<file path="src/rtl/draw_pkg.sv">
// Shared types for the image fader: RGB888 pixel and transition FSM states.
package draw_pkg;

    localparam int unsigned PIX_W = 24;

    typedef logic [PIX_W-1:0] rgb_t;

    typedef enum logic [1:0] {
        StIdle,
        StFadeOut,
        StSwap,
        StFadeIn
    } fade_state_e;

endpackage

</file>
<file path="src/rtl/pixel_dimmer.sv">
// Combinational per-channel brightness scaling: out = (in * level) >> FADE_BITS.
module pixel_dimmer
    import draw_pkg::*;
#(
    parameter int unsigned FADE_BITS = 4
) (
    input  rgb_t                 pixel_i,
    input  logic [FADE_BITS:0]   level_i,
    output rgb_t                 pixel_o
);

    localparam int unsigned PROD_W = 8 + FADE_BITS + 1;

    for (genvar c = 0; c < 3; c++) begin : g_ch
        assign pixel_o[8*c +: 8] =
            8'((PROD_W'(pixel_i[8*c +: 8]) * PROD_W'(level_i)) >> FADE_BITS);
    end

endmodule

</file>
<file path="src/rtl/draw_image_fader.sv">
// Full-screen multi-image ROM renderer with frame-paced fade-out/swap/fade-in.
// Optional DRAW_IMAGE_BORDER_EN replaces out-of-image pixels with BORDER_COLOR.
module draw_image_fader
    import draw_pkg::*;
#(
    parameter int unsigned IMG_W       = 168,
    parameter int unsigned IMG_H       = 49,
    parameter int unsigned NUM_IMAGES  = 4,
    parameter int unsigned SCALE_SHIFT = 1,
    parameter int unsigned X_W         = 9,
    parameter int unsigned Y_W         = 7,
    parameter int unsigned FADE_BITS   = 4,
    parameter int unsigned ROM_LAT     = 1,
`ifdef DRAW_IMAGE_BORDER_EN
    parameter rgb_t        BORDER_COLOR = 24'h000000,
`endif
    localparam int unsigned ADDR_W     = $clog2(NUM_IMAGES * IMG_W * IMG_H),
    localparam int unsigned SEL_W      = $clog2(NUM_IMAGES)
) (
    input  logic              vga_clk,
    input  logic              reset,
    input  logic [X_W-1:0]    x_pos,
    input  logic [Y_W-1:0]    y_pos,
    input  logic              frame_start,
    input  logic [SEL_W-1:0]  img_sel,
    input  logic              img_load,
    output logic [ADDR_W-1:0] mem_addr,
    input  rgb_t              mem_q,
    output rgb_t              out_data,
    output logic [SEL_W-1:0]  cur_img,
    output logic              busy
);

    localparam int unsigned IMG_SZ = IMG_W * IMG_H;
    localparam logic [FADE_BITS:0] LEVEL_MAX = {1'b1, {FADE_BITS{1'b0}}};
    localparam logic [FADE_BITS:0] LEVEL_ONE = (FADE_BITS + 1)'(1);

    // A synchronous ROM always has at least one cycle of read latency.
    if (ROM_LAT < 1) begin : g_lat_check
        $error("ROM_LAT must be at least 1");
    end

    fade_state_e        state_q, state_d;
    logic [FADE_BITS:0] level_q, level_d;
    logic [SEL_W-1:0]   cur_img_q, cur_img_d;
    logic [SEL_W-1:0]   pend_q, pend_d;
    logic [ADDR_W-1:0]  addr_q, addr_d;
    rgb_t               out_q, out_d;
    rgb_t               dimmed;

    assign addr_d = ADDR_W'(cur_img_q) * ADDR_W'(IMG_SZ)
                  + ADDR_W'(y_pos >> SCALE_SHIFT) * ADDR_W'(IMG_W)
                  + ADDR_W'(x_pos >> SCALE_SHIFT);

    always_comb begin
        state_d   = state_q;
        level_d   = level_q;
        cur_img_d = cur_img_q;
        pend_d    = pend_q;
        unique case (state_q)
            StIdle: begin
                if (img_load && img_sel != cur_img_q && 32'(img_sel) < NUM_IMAGES) begin
                    state_d = StFadeOut;
                    pend_d  = img_sel;
                end
            end
            StFadeOut: begin
                // Hold one cycle at black before swapping.
                if (level_q == '0) begin
                    state_d = StSwap;
                end else if (frame_start) begin
                    level_d = level_q - LEVEL_ONE;
                end
            end
            StSwap: begin
                cur_img_d = pend_q;
                state_d   = StFadeIn;
            end
            StFadeIn: begin
                if (frame_start) begin
                    level_d = level_q + LEVEL_ONE;
                    if (level_q == LEVEL_MAX - LEVEL_ONE) begin
                        state_d = StIdle;
                    end
                end
            end
            default: state_d = StIdle;
        endcase
    end

    pixel_dimmer #(
        .FADE_BITS(FADE_BITS)
    ) u_dimmer (
        .pixel_i(mem_q),
        .level_i(level_q),
        .pixel_o(dimmed)
    );

`ifdef DRAW_IMAGE_BORDER_EN
    // In-bounds flag travels with the address so it lines up with mem_q.
    logic          inb_now;
    logic [ROM_LAT:0] inb_q;

    assign inb_now = (32'(x_pos >> SCALE_SHIFT) < IMG_W) && (32'(y_pos >> SCALE_SHIFT) < IMG_H);

    always_ff @(posedge vga_clk) begin
        if (reset) begin
            inb_q <= '1;
        end else begin
            inb_q[0] <= inb_now;
            for (int i = 1; i <= int'(ROM_LAT); i++) begin
                inb_q[i] <= inb_q[i-1];
            end
        end
    end

    assign out_d = inb_q[ROM_LAT] ? dimmed : BORDER_COLOR;
`else
    assign out_d = dimmed;
`endif

    always_ff @(posedge vga_clk) begin
        if (reset) begin
            state_q   <= StIdle;
            level_q   <= LEVEL_MAX;
            cur_img_q <= '0;
            pend_q    <= '0;
            addr_q    <= '0;
            out_q     <= '0;
        end else begin
            state_q   <= state_d;
            level_q   <= level_d;
            cur_img_q <= cur_img_d;
            pend_q    <= pend_d;
            addr_q    <= addr_d;
            out_q     <= out_d;
        end
    end

    assign mem_addr = addr_q;
    assign out_data = out_q;
    assign cur_img  = cur_img_q;
    assign busy     = (state_q != StIdle);

endmodule

</file>
<file path="config.mk">
export PLATFORM = ihp-sg13g2
export DESIGN_NAME = draw_image_fader
export DESIGN_NICKNAME = d
export VERILOG_FILES = /design/src/rtl/draw_pkg.sv /design/src/rtl/pixel_dimmer.sv /design/src/rtl/draw_image_fader.sv
export SDC_FILE = /design/constraint.sdc
export NUM_CORES = 1
export LEC_CHECK = 0
export BUFFER_PORTS_ARGS = -buffer_cell sg13g2_buf_2
export CORE_AREA = 18 18 284 208
export DETAILED_ROUTE_END_ITERATION = 7
export DIE_AREA = 0 0 302 226
export GPL_TIMING_DRIVEN = 0
export PLACE_DENSITY = 0.43
export SYNTH_ARGS = -nofsm -noshare
export SYNTH_HDL_FRONTEND = slang
export SYNTH_SLANG_ARGS = --single-unit
</file>
<file path="constraint.sdc">
create_clock -name vga_clk -period 2.5 [get_ports vga_clk]
set_input_delay 0.25 -clock vga_clk [delete_from_list [all_inputs] [get_ports vga_clk]]
set_output_delay 0.25 -clock vga_clk [all_outputs]
set_load 0.01 [all_outputs]
</file>
==> run summary <==
Clock sink total: 51
Initial DRC Count: 440
LEAKAGE: 2100 nW
Number of max-cap violations: 0
DP Cell Count: 1360
RSZ-0062 raised after global routing: true
Worst-Skew Late Latency: 190 ps
Slew Viols, Final: 0
Min Clock Period, post-route: 2440 ps
Metal3 WL: 21.5 mm
Logic pwr share: 52.4%
CTS clock-pin slew for the worst setup and hold paths: 40 ps
Drt wl/cell: 27.0 µm
RD Place Congestion: 0.471
Antenna diode count: 0
Clk root buf: buf_8
Worst Setup Path Type: register to register
Most common cell after layout, fill and taps aside: buf_1
First-pass DRT Iterations: 5
CP endpoint kind: register
Worst path most repeated cell: buf_16
Seq cells post-synth: 51
Pint: 2.50 mW
Final setup violation count: 0
CTS tree: built
Status: complete, no violations
Total wire length: 41.1 mm
Sw Share: 35.4%
IO buf count: 66
Metal4 WL: 739 µm
Remaining Overflow, GRT: 0
Slew @ Worst Pin: 390 ps
Commonest cells after routing, fill and taps aside: buf_1, nand2_1, o21ai_1
Switch Pwr: 1.37 mW
H-tree depth: 3
Peak supply drop: 3.74 mV
HPWL after detailed placement: 32.5 mm
DRT antenna net count: 0
Largest stage delay, worst path: 200 ps
Metal2 WL: 18.9 mm
Fin Setup TNS: 0 ps
Post-Syn Area: 13700 µm²
Crit-path max FO: 7
Synth-to-Final Area Change: 26.2%
FF-to-FF Start: level_q[4]$_SDFFE_PP1P_
Yosys warns: 1
Worst setup path startpoint: level_q[4]$_SDFFE_PP1P_
Final Non-Filler Cells: 1523
Io pins: 89
Placeable Area: 50200 µm²
Slowest cell on crit path: dfrbpq_2
Die area: 68300 µm²
Routed vias: 8885
Slew headroom: 84.4%
CTS Buf Count: 9
Critical Path RT: 2560 ps
FMAX: 409 MHz
WP data arrival: 2500 ps
Die Span Y: 226 µm
DRC Markers: 0
Clock share of power: 13.3%
Power Density: 223 nW/µm²
Final hold vios: 0
Vias in the first global route: 8951
Worst Clk Skew: 6.71 ps
Syn Inst Count: 1171
Synth unique cells: 36
Sequential power share: 34.2%
Startpoint Class: register
Starting Density: 27.4%
Fraction of layout cells with a size suffix above 1: 14.2%
CP cell instances: buf_16, buf_16, buf_16, and3_1, mux2_1, a221oi_1, buf_2, xor2_1, buf_1, nand2_2, and2_2, a22oi_1, a221oi_1, buf_2, o21ai_1, buf_1, a21oi_1, nor4_2, nand4_1
Initial antenna violation count: 0
Via density: 5.83
HP Class: input pin to register
First-pass GRT wire length: 60.6 mm
Tot GR Track Use: 7.69%
FF-to-FF setup slack: 60 ps
Hold path start: x_pos[2]
Clock Path Buffers: 2
Well tap count: 0
Fin crit share: 97.7%
Max-fanout violation count: 0
Final nets: 1566
Sequential-to-total area share from yosys stat: 18.2%
Hold Buf Count CTS: 0
Die Wd: 302 µm
Mean Syn Cell Area: 11.7 µm²
Largest net degree at the start of global routing: 9
# rows: 50
## worst max-delay path, delay by kind of cell, from the launching register on
family	cells	cell delay, ps
buffers and inverters	7	690
AO/OA/AOI/OAI	5	610
AND/OR/NAND/NOR	5	520
flip-flops	1	200
XOR/XNOR	1	160
multiplexers	1	120
## timing repair
| item | in CTS | in global routing |
|---|---|---|
| pin swaps | 45 | 94 |
| gates resized for setup | 78 | 64 |
| setup buffers | 59 | 98 |
| setup endpoints to repair | 29 | 17 |
## synthesized netlist by cell type (all sizes together)
master / n / area, µm²
nand2b: 27 / 245
and4: 3 / 43.5
nand3: 30 / 272
nor4: 9 / 109
or4: 5 / 72.6
buf: 101 / 1000
nand4: 25 / 272
xnor2: 121 / 1760
nor2b: 25 / 227
dfrbpq: 51 / 2500
nor3: 33 / 299
xor2: 50 / 726
a22oi: 38 / 412
or3: 8 / 102
a21oi: 82 / 744
nand3b: 10 / 127
and3: 11 / 140
mux2: 15 / 272
a21o: 26 / 332
nand2: 162 / 1190
nor2: 103 / 751
o21ai: 122 / 1110
and2: 38 / 345
or2: 19 / 172
tiehi: 1 / 7.26
a221oi: 21 / 305
inv: 35 / 194
## final timing paths
| kind | cells past startpoint | end |
|---|---|---|
| setup / recovery | 19 | out_data[21]$_SDFF_PP0_ |
| hold / removal | 2 | mem_addr[1]$_SDFF_PP0_ |
| setup reg to reg | 19 | out_data[21]$_SDFF_PP0_ |
| hold reg to reg | 2 | pend_q[1]$_SDFFE_PP0P_ |
## cell type report
cell class	instances	area (µm²)
sequential	51	2510
inverter	35	200
buffer	95	1110
clock buffer	9	212
multi-input combinational	983	10200
clock inverter	5	27.2
fill	3530	32800
tie	51	370
timing repair buffer	294	2690
## layer usage
metal / vias to the layer above / GRT usage [%] / share of wire (%)
Metal1: 4672 / - / -
Metal2: 4063 / 15.6 / 46
Metal3: 148 / 15.1 / 52
Metal4: 2 / 0.0436 / 1.8
Metal5: - / 0 / 0.039
## kinds of logic (layout without fill, tap and decap cells)
| family | after synthesis | in the layout | share of synthesized area [%] |
|---|---|---|---|
| AO/OA/AOI/OAI | 289 | 289 | 21.1 |
| XOR/XNOR | 171 | 171 | 18.1 |
| buffers and inverters | 136 | 438 | 8.73 |
| flip-flops | 51 | 51 | 18.2 |
| multiplexers | 15 | 15 | 1.98 |
| other | 1 | 51 | 0.0529 |
| AND/OR/NAND/NOR | 508 | 508 | 31.8 |
## power groups by stage
stage / Combinational, mW / Clock (mW) / Sequential [mW]
after floorplan: 1.20 / 0 / 1.36
after global placement: 1.64 / 0 / 1.33
after detailed placement: 1.70 / 0 / 1.33
after CTS: 1.85 / 0.548 / 1.33
after global routing: 2.24 / 0.583 / 1.33
final: 2.03 / 0.516 / 1.33
## sequential cells by signal, summed over array words and instances (netlist names)
signal,count
cur_img,2
level_q,5
mem_addr,16
out_data,24
pend_q,2
state_q,2
## metrics by stage
step	total power [mW]	worst slack (ps)	area (µm²)	hold slack (ps)	util, %
after detailed placement	3.04	-771	15200	302	30.3
after global placement	2.98	-249	14700	305	29.3
after global routing	4.15	-103	17300	173	34.5
after floorplan	2.55	336	14100	285	-
final	3.87	56.9	17300	212	34.5
after CTS	3.72	1.78	16200	175	32.3
No activity file was read; power rests on OpenSTA's default activity.
